==> src/rtl/demux1_2_2bits_ff_pkg.sv <==
// ============================================================================
// Module  : demux_pkg
// Brief   : Shared constants, lane index type and pointer-width helper for
//           the registered 1:2 demultiplexer.
// Revision: 1.0 - initial release
// ============================================================================
`default_nettype none

package demux_pkg;

  // Default data word width
  localparam int DATA_W_DEF = 2;

  // Lane index
  typedef logic lane_t;
  localparam lane_t LANE0 = 1'b0;
  localparam lane_t LANE1 = 1'b1;

  // Pointer width for a FIFO of the given (power-of-two) depth
  function automatic int ptr_w(input int depth);
    return $clog2(depth);
  endfunction

endpackage

`default_nettype wire

==> src/rtl/demux1_2_2bits_ff_if.sv <==
// ============================================================================
// Module  : demux1_2_2bits_ff_if
// Brief   : Input stream and two output lanes of the 1:2 demultiplexer.
//           Count ports exist only when DEMUX_COUNT_EN is defined.
// Revision: 1.0 - initial release
// ============================================================================
`default_nettype none

interface demux1_2_2bits_ff_if
  import demux_pkg::*;
#(
  parameter int DATA_W = DATA_W_DEF
`ifdef DEMUX_COUNT_EN
  ,
  parameter int CNT_W  = 8
`endif
);

  logic [DATA_W-1:0] data_in;
  logic              valid_in;
  lane_t             selector;
  logic              ready_in;

  logic [DATA_W-1:0] data_out0;
  logic              valid_out0;
  logic              ready_out0;

  logic [DATA_W-1:0] data_out1;
  logic              valid_out1;
  logic              ready_out1;

`ifdef DEMUX_COUNT_EN
  logic [CNT_W-1:0]  count_out0;
  logic [CNT_W-1:0]  count_out1;
`endif

  // Producer/consumer side
  modport master (
    output data_in, valid_in, selector, ready_out0, ready_out1,
    input  ready_in, data_out0, valid_out0, data_out1, valid_out1
`ifdef DEMUX_COUNT_EN
    ,
    input  count_out0, count_out1
`endif
  );

  // Demultiplexer side
  modport slave (
    input  data_in, valid_in, selector, ready_out0, ready_out1,
    output ready_in, data_out0, valid_out0, data_out1, valid_out1
`ifdef DEMUX_COUNT_EN
    ,
    output count_out0, count_out1
`endif
  );

endinterface

`default_nettype wire

==> src/rtl/demux1_2_2bits_ff_lane_fifo.sv <==
// ============================================================================
// Module  : lane_fifo
// Brief   : Small synchronous FIFO for one demux lane. Power-of-two depth,
//           wrapping pointers and an occupancy counter one bit wider.
// Revision: 1.0 - initial release
// ============================================================================
`default_nettype none

module lane_fifo
  import demux_pkg::*;
#(
  parameter int DATA_W = DATA_W_DEF,
  parameter int DEPTH  = 2
) (
  input  logic              clk,
  input  logic              reset,
  input  logic              push,
  input  logic [DATA_W-1:0] push_data,
  input  logic              pop,
  output logic [DATA_W-1:0] head_data,
  output logic              full,
  output logic              empty
);

  localparam int PW = ptr_w(DEPTH);

  logic [DATA_W-1:0] r_mem [DEPTH];
  logic [PW-1:0]     r_wr_ptr;
  logic [PW-1:0]     r_rd_ptr;
  logic [PW:0]       r_occ;
  logic              w_push;
  logic              w_pop;

  assign full      = (r_occ == (PW+1)'(DEPTH));
  assign empty     = (r_occ == '0);
  assign head_data = r_mem[r_rd_ptr];

  // A full lane never takes a word, even when it pops the same cycle
  assign w_push = push & ~full;
  assign w_pop  = pop & ~empty;

  // Pointer and occupancy bookkeeping
  always_ff @(posedge clk) begin
    if (reset) begin
      r_wr_ptr <= '0;
      r_rd_ptr <= '0;
      r_occ    <= '0;
    end else begin
      if (w_push) r_wr_ptr <= r_wr_ptr + PW'(1);
      if (w_pop)  r_rd_ptr <= r_rd_ptr + PW'(1);
      case ({w_push, w_pop})
        2'b10:   r_occ <= r_occ + (PW+1)'(1);
        2'b01:   r_occ <= r_occ - (PW+1)'(1);
        default: r_occ <= r_occ;
      endcase
    end
  end

  // Storage; contents are masked by empty so it needs no reset
  always_ff @(posedge clk) begin
    if (w_push) r_mem[r_wr_ptr] <= push_data;
  end

endmodule

`default_nettype wire

==> src/rtl/demux1_2_2bits_ff.sv <==
// ============================================================================
// Module  : demux1_2_2bits_ff
// Brief   : Registered 1:2 demultiplexer. Steers accepted words by selector
//           into one of two lane FIFOs with independent backpressure.
//           Optional per-lane delivered-word counters: DEMUX_COUNT_EN.
// Revision: 1.0 - initial release
// ============================================================================
`default_nettype none

module demux1_2_2bits_ff
  import demux_pkg::*;
#(
  parameter int DATA_W = DATA_W_DEF,
  parameter int DEPTH  = 2
`ifdef DEMUX_COUNT_EN
  ,
  parameter int CNT_W  = 8
`endif
) (
  input  logic               clk,
  input  logic               reset,
  demux1_2_2bits_ff_if.slave bus
);

  logic [1:0]        w_full;
  logic [1:0]        w_empty;
  logic [1:0]        w_push;
  logic [1:0]        w_pop;
  logic [1:0]        w_ready_out;
  logic [DATA_W-1:0] w_head [2];

  // Ready depends only on selector and registered occupancy, never on
  // the downstream ready signals
  assign bus.ready_in = ~reset & ~w_full[bus.selector];

  assign w_ready_out = {bus.ready_out1, bus.ready_out0};

  assign w_push[0] = bus.valid_in & bus.ready_in & (bus.selector == LANE0);
  assign w_push[1] = bus.valid_in & bus.ready_in & (bus.selector == LANE1);
  assign w_pop     = ~w_empty & w_ready_out;

  for (genvar l = 0; l < 2; l++) begin : g_lane
    lane_fifo #(
      .DATA_W (DATA_W),
      .DEPTH  (DEPTH)
    ) u_fifo (
      .clk       (clk),
      .reset     (reset),
      .push      (w_push[l]),
      .push_data (bus.data_in),
      .pop       (w_pop[l]),
      .head_data (w_head[l]),
      .full      (w_full[l]),
      .empty     (w_empty[l])
    );
  end

  assign bus.valid_out0 = ~w_empty[0];
  assign bus.valid_out1 = ~w_empty[1];
  assign bus.data_out0  = w_empty[0] ? '0 : w_head[0];
  assign bus.data_out1  = w_empty[1] ? '0 : w_head[1];

`ifdef DEMUX_COUNT_EN
  logic [CNT_W-1:0] r_count0;
  logic [CNT_W-1:0] r_count1;

  // Delivered-word counters, wrapping naturally at 2^CNT_W
  always_ff @(posedge clk) begin
    if (reset) begin
      r_count0 <= '0;
      r_count1 <= '0;
    end else begin
      if (w_pop[0]) r_count0 <= r_count0 + CNT_W'(1);
      if (w_pop[1]) r_count1 <= r_count1 + CNT_W'(1);
    end
  end

  assign bus.count_out0 = r_count0;
  assign bus.count_out1 = r_count1;
`endif

endmodule

`default_nettype wire
==> src/flat_wrapper.sv <==
// flat-port wrapper written by rule: the top's interface ports become plain ports
module demux1_2_2bits_ff_flat import demux_pkg::*;
#(
  parameter int DATA_W = DATA_W_DEF,
  parameter int DEPTH  = 2

)
  (clk, reset, bus_data_in, bus_valid_in, bus_selector, bus_ready_out0, bus_ready_out1, bus_ready_in, bus_data_out0, bus_valid_out0, bus_data_out1, bus_valid_out1);
  demux1_2_2bits_ff_if #(.DATA_W(DATA_W)) bus_i ();
  input  logic clk;
  input  logic reset;
  input wire logic [$bits(bus_i.data_in)-1:0] bus_data_in;
  input wire logic [$bits(bus_i.valid_in)-1:0] bus_valid_in;
  input wire logic [$bits(bus_i.selector)-1:0] bus_selector;
  input wire logic [$bits(bus_i.ready_out0)-1:0] bus_ready_out0;
  input wire logic [$bits(bus_i.ready_out1)-1:0] bus_ready_out1;
  output wire logic [$bits(bus_i.ready_in)-1:0] bus_ready_in;
  output wire logic [$bits(bus_i.data_out0)-1:0] bus_data_out0;
  output wire logic [$bits(bus_i.valid_out0)-1:0] bus_valid_out0;
  output wire logic [$bits(bus_i.data_out1)-1:0] bus_data_out1;
  output wire logic [$bits(bus_i.valid_out1)-1:0] bus_valid_out1;
  assign bus_i.data_in = bus_data_in;
  assign bus_i.valid_in = bus_valid_in;
  assign bus_i.selector = bus_selector;
  assign bus_i.ready_out0 = bus_ready_out0;
  assign bus_i.ready_out1 = bus_ready_out1;
  assign bus_ready_in = bus_i.ready_in;
  assign bus_data_out0 = bus_i.data_out0;
  assign bus_valid_out0 = bus_i.valid_out0;
  assign bus_data_out1 = bus_i.data_out1;
  assign bus_valid_out1 = bus_i.valid_out1;
  demux1_2_2bits_ff #(.DATA_W(DATA_W), .DEPTH(DEPTH)) u_core (.clk(clk), .reset(reset), .bus(bus_i));
endmodule
==> config.mk <==
export PLATFORM = ihp-sg13g2
export DESIGN_NAME = demux1_2_2bits_ff_flat
export DESIGN_NICKNAME = d
export VERILOG_FILES = /design/src/rtl/demux1_2_2bits_ff_pkg.sv /design/src/rtl/demux1_2_2bits_ff_if.sv /design/src/rtl/demux1_2_2bits_ff_lane_fifo.sv /design/src/rtl/demux1_2_2bits_ff.sv /design/src/flat_wrapper.sv
export SDC_FILE = /design/constraint.sdc
export NUM_CORES = 1
export LEC_CHECK = 0
export ABC_AREA = 0
export BUFFER_PORTS_ARGS = -buffer_cell sg13g2_buf_2
export CORE_AREA = 18 18 81 84
export DETAILED_ROUTE_END_ITERATION = 8
export DIE_AREA = 0 0 99 102
export PLACE_DENSITY = 0.71
export REMOVE_ABC_BUFFERS = 1
export SYNTH_ARGS = -nofsm -noshare
export SYNTH_HDL_FRONTEND = slang
export SYNTH_SLANG_ARGS = --single-unit
==> constraint.sdc <==
create_clock -name clk -period 1.7 [get_ports clk]
set_input_delay 0.34 -clock clk [delete_from_list [all_inputs] [get_ports clk]]
set_output_delay 0.34 -clock clk [all_outputs]
set_load 0.05 [all_outputs]
Yosys cells after proc, flatten, opt, wreduce, memory -nomap -nowiden:

Memory sizes are Yosys's and may differ from the RTL's. A register that Yosys moved wholly into a read port is not among the register bits.
Index checks and enable logic that the tools add are counted.

* flip-flop bits (word level): 8
* memory bits (writable): 8
* input bits: 8
* logic and storage cells: 58
* memories kept: 2

* add/subtract/negate cells: 8
* order comparisons: 1
* equality and inequality tests: 6
* multiplexer cells: 14
* bitwise operators: 17
* reduce and logical (&&, ||, !) cells: 4

Memory list
* u_core.g_lane[0].u_fifo.r_mem: depth 2, bits a word 2, read ports 1, clocked after Yosys merged registers in 1, write ports 1, line demux1_2_2bits_ff_lane_fifo.sv:27 `logic [DATA_W-1:0] r_mem [DEPTH];`
* u_core.g_lane[1].u_fifo.r_mem: depth 2, bits a word 2, read ports 1, clocked after Yosys merged registers in 1, write ports 1, line demux1_2_2bits_ff_lane_fifo.sv:27

Operators with widths (number)
* $mux 1: 10
* $and 1x1->1: 8
* $eq 2x2->1 const B: 4
* $pmux 2 s2: 2
* $not 1->1: 7
* $add 1x1->1 const B: 4
* $add 2x1->2 const B: 2
* $eq 2x1->1 const B: 2
* $logic_not 2->1: 2
* $mux 2: 2
* $reduce_bool 2->1: 2
* $sub 2x1->2 const B: 2
* $and 2x2->2: 1
* $lt 1x2->1 const B: 1
* $not 2->2: 1

Longest topological paths before layout:

* depth in word-level cells: 10
* mapped depth: 4
* gate-level depth less buffers: 3

Hierarchy:

A second synthesis with hierarchy kept.

* cell total of the unflattened synthesis: 94
* area total of the unflattened synthesis: 1716.4 um^2

By module, submodules not included
* lane_fifo: times used 2, cells an instance 40, area each 800.2 um^2, sequential area each 440.9 um^2
* demux1_2_2bits_ff: times used 1, cells an instance 14, area each 116.1 um^2, sequential area each 0.0 um^2

Least setup slack after synthesis:

OpenSTA, ideal clock, no wires.

* path kind: input-to-output
* start point: in bus_selector
* end point: out bus_ready_in
* data arrival time: 0.825 ns
* data required time: 1.360 ns
* path slack: 0.535 ns
* cell stages on the path: 2
* cell sequence: mux2_2 nor2_1

* word-level cells in the longest chain between the ends: 4

RTL lines
* start, declared: line flat_wrapper.sv:14 `input wire logic [$bits(bus_i.selector)-1:0] bus_selector;`
* $mux 1 (implied by the code) (2 in series): line demux1_2_2bits_ff.sv:34 `assign bus.ready_in = ~reset & ~w_full[bus.selector];`
* $not 1->1: line demux1_2_2bits_ff.sv:34
* $and 1x1->1: line demux1_2_2bits_ff.sv:34
* end, declared: line flat_wrapper.sv:17 `output wire logic [$bits(bus_i.ready_in)-1:0] bus_ready_in;`

No other way between the ends. The select of a mux whose other input is x is not followed.

Final worst setup path:

* start point: reg u_core.g_lane[0].u_fifo.r_occ[1]
* end point: out bus_ready_in

* word-level cells in the longest chain between the ends: 5

RTL lines
* start, declared: line demux1_2_2bits_ff_lane_fifo.sv:30 `logic [PW:0] r_occ;`
* start signal, assigned: line demux1_2_2bits_ff_lane_fifo.sv:52 `2'b10: r_occ <= r_occ + (PW+1)'(1);`
* start signal, assigned: line demux1_2_2bits_ff_lane_fifo.sv:53 `2'b01: r_occ <= r_occ - (PW+1)'(1);`
* start signal, assigned: line demux1_2_2bits_ff_lane_fifo.sv:54 `default: r_occ <= r_occ;`
* $eq 2x2->1: line demux1_2_2bits_ff_lane_fifo.sv:34 `assign full = (r_occ == (PW+1)'(DEPTH));`
* $mux 1 (implied by the code) (2 in series): line demux1_2_2bits_ff.sv:34
* $not 1->1: line demux1_2_2bits_ff.sv:34
* $and 1x1->1: line demux1_2_2bits_ff.sv:34

No other way between the ends. The select of a mux whose other input is x is not followed.

==> impl_metrics.yaml <==
status:
  status: "finished clean"
power_and_ir_drop:
  power_frac_seq: 0.709
  power.ir.vdd_worst_mv: 2.78
  combPwrFrac: 0.131
  leakage_nw: 132
  power.net_switching_w: 0.000179
  p_sw_frac: 0.188
  power.total_w: 0.000952
  cellPowerDensity_nw_per_um2: 471
  clock_power_share: 0.160
  internal_power_w: 0.000773
critical_path:
  crit_fanout: 6
  r2r_setup_slack_ns: 0.78
  critical_path.reg2reg.startpoint: "u_core.g_lane[0].u_fifo.r_occ[1]"
  reg2reg_depth: 3
  timing.rr.end: "u_core.g_lane[0].u_fifo.r_mem[0][1]"
  worst_path_dominant_cell_family: "flip-flops"
  worstPathRequired_ns: 1.36
  element_type_at_the_critical_path_end: "output pin"
  critical_path.max_stage_delay_ns: 0.24
  path_cells: "nor2b_2 -> mux2_2 -> nor2_1 -> buf_2"
  critical_path.slowest_cell: "dfrbpq_1"
  cp.arrival_ns: 0.95
  timing.critical_path.depth: 4
  criticalPathCategory: "flip-flop to output pin"
  startpoint_type: "flip-flop"
  worst-path-buf-inv: 1
synthesis:
  syn_area_per_cell_um2: 18.0
  syn-instance-count: 95
  synth_area_um2: 1710
  yosys_warnings: 1
  synth_seq_cells: 18
  synth-seq-area-share: 0.514
  synth.distinct_cells: 22
final_layout:
  area.sequential_um2: 882
  drive_above_1_share: 0.203
  inserted_diodes: 0
  post-route-util: 0.504
  multiInputGateArea_um2: 780
  design.final.nets: 141
  fill_cells: 235
  postLayoutCellArea_um2: 2020
  syn2layout_area_growth_pct: 17.9
sta:
  max_slew_margin: 0.907
  final_min_period_over_clock_period: 0.757
  final_period_minus_worst_setup_slack_ns: 1.29
  hold_viol_final: 0
  drv_slew: 0
  max_slew.worst_pin.slew_ns: 0.233
  fanout_violations: 0
  tns_ns: 0
  finalWorstSetupSlack_ns: 0.413
  timing.final.setup_violations: 0
  max_freq_ghz: 0.777
  clock-skew-final_ns: 0.00679
  grt_setup_unrepaired: "false"
grt:
  via_count_of_the_first_global_routing_pass: 707
  overflow: 0
  grt_start_max_net_pins: 9
  grtUsageTotal: 0.0398
  number_of_antenna_violations_at_the_first_check_in_global_routing: 0
  wire_length_of_the_first_global_routing_pass_um: 4200
floorplanning:
  initial_utilization: 0.428
  die_w_um: 99
  placement_rows: 17
  core_area_um2: 4010
  tap-cell-count: 0
  ios: 15
  fp.dieH_um: 102
  fp.dieArea_um2: 10100
route:
  routed-via-count: 700
  vias_per_cell: 5.26
  remaining_antenna_violation_count_after_routing: 0
  detail_route.wl_per_cell_um: 19.4
  drtIter0Drc: 36
  post-route-drc-count: 0
  wirelength_metal2_um: 1560
  drt_first_pass_iters: 4
  wirelength_um: 2580
  metal3WireLength_um: 905
  metal4_length_um: 111
clock_network:
  cts_buffer_depth: 2
  cts_sinks: 18
  cts_resized: 0
  cts_max_level: 2
  clkLatencyLatePin_ns: 0.18
  root_buffer: "buf_2"
  buffer_count_from_post_cts_setup_fixing: 0
  postCtsHoldBufs: 0
  cts_bufs_inserted: 5
  clk_pin_slew_worst_paths_ns: 0.06
  cts_tree: "built"
placement:
  place.gp.congestion: 0.458
  postPlaceCellArea_um2: 1970
  place_hpwl_um: 2080
  placement.io_buffers: 14
  preCtsSetupSlack_ns: 0.502
worst_hold_path:
  min_from: "u_core.g_lane[0].u_fifo.r_mem[1][0]"
  holdPathStages: 1
  min-delay-path-class: "flip-flop to flip-flop"
  min_to: "u_core.g_lane[0].u_fifo.r_mem[1][0]"
job:
  drv_cap: 0
[worst reg2reg max path, stage by stage, from the launching register on]
cell,delay [ns]
dfrbpq_1,0.22
nor2b_2,0.13
nor4_2,0.23
mux2_1,0.22
[power by group through the flow]
stage	sequential [W]	clock, W	combinational (W)
after detailed placement	0.000686	0	0.000125
after global routing	0.000680	0.000177	0.000138
final	0.000675	0.000152	0.000125
after global placement	0.000684	0	0.000122
after CTS	0.000676	0.000161	0.000125
after floorplan	0.000677	0	0.0000944
[final cells by class]
class / instances / share of cell area
clock inverter: 2 / 0.00539
clock buffer: 5 / 0.0224
inverter: 7 / 0.0189
tie: 18 / 0.0646
sequential: 18 / 0.436
multi-input combinational: 68 / 0.386
timing repair buffer: 15 / 0.0664
[per-layer routing]
metal,track usage,vias up,share of wire
Metal5,0,-,0
Metal4,0,0,0.043
Metal3,0.0520,19,0.35
Metal2,0.114,288,0.61
Metal1,-,393,-
[kinds of logic after synthesis]
logic type | synth area share
xor gates and xnor gates | 0.0169
buffers and inverters | 0.0265
muxes | 0.117
and+or+nand+nor | 0.224
DFF | 0.514
other | 0.00423
AOI/OAI and AO/OA | 0.0963
[metrics by stage]
step	instances	hold slack (ns)
floorplan	111	0.299
global placement	126	0.310
detailed placement	126	0.312
CTS	133	0.317
global route	133	0.312
finish	133	0.322
[placed cells by master, fill, tap and decap left out, drive strengths merged]
master | netlist | final
buf | 1 | 20
dfrbpq | 18 | 18
tiehi | 1 | 18
mux2 | 11 | 11
inv | 7 | 9
nor2 | 8 | 8
nand2b | 8 | 8
a21oi | 8 | 8
nand2 | 6 | 6
nor2b | 6 | 6
o21ai | 5 | 5
nand3b | 3 | 3
nor3 | 2 | 2
a22oi | 2 | 2
xor2 | 2 | 2
nor4 | 2 | 2
a21o | 2 | 2
and2 | 1 | 1
nand4 | 1 | 1
or3 | 1 | 1
[how the worst max path moves through the flow]
stage	slack, ns	startpoint	to
after floorplan	0.54	bus_selector	bus_ready_in
after global placement	0.51	bus_selector	bus_ready_in
after detailed placement	0.50	bus_selector	bus_ready_in
after CTS	0.39	u_core.g_lane[0].u_fifo.r_occ[1]	bus_ready_in
after global routing	0.33	u_core.g_lane[0].u_fifo.r_occ[1]	bus_ready_in
final	0.41	u_core.g_lane[0].u_fifo.r_occ[1]	bus_ready_in
[synth_stat cells]
master / count / area [um^2]
a22oi_1: 2 / 21.7
dfrbpq_1: 18 / 882
mux2_1: 10 / 181
nand4_1: 1 / 10.9
buf_1: 1 / 7.26
xor2_1: 2 / 29.0
nor2b_1: 4 / 36.3
o21ai_1: 5 / 45.4
a21o_1: 2 / 25.4
nand2b_1: 8 / 72.6
nand2_1: 6 / 43.5
nor3_2: 2 / 32.7
nor2b_2: 2 / 25.4
nand3b_1: 3 / 38.1
and2_1: 1 / 9.07
nor2_1: 8 / 58.1
mux2_2: 1 / 20.0
a21oi_1: 8 / 72.6
nor4_2: 2 / 43.5
or3_2: 1 / 14.5
tiehi: 1 / 7.26
inv_1: 7 / 38.1
(Power assumes the default switching activity.)
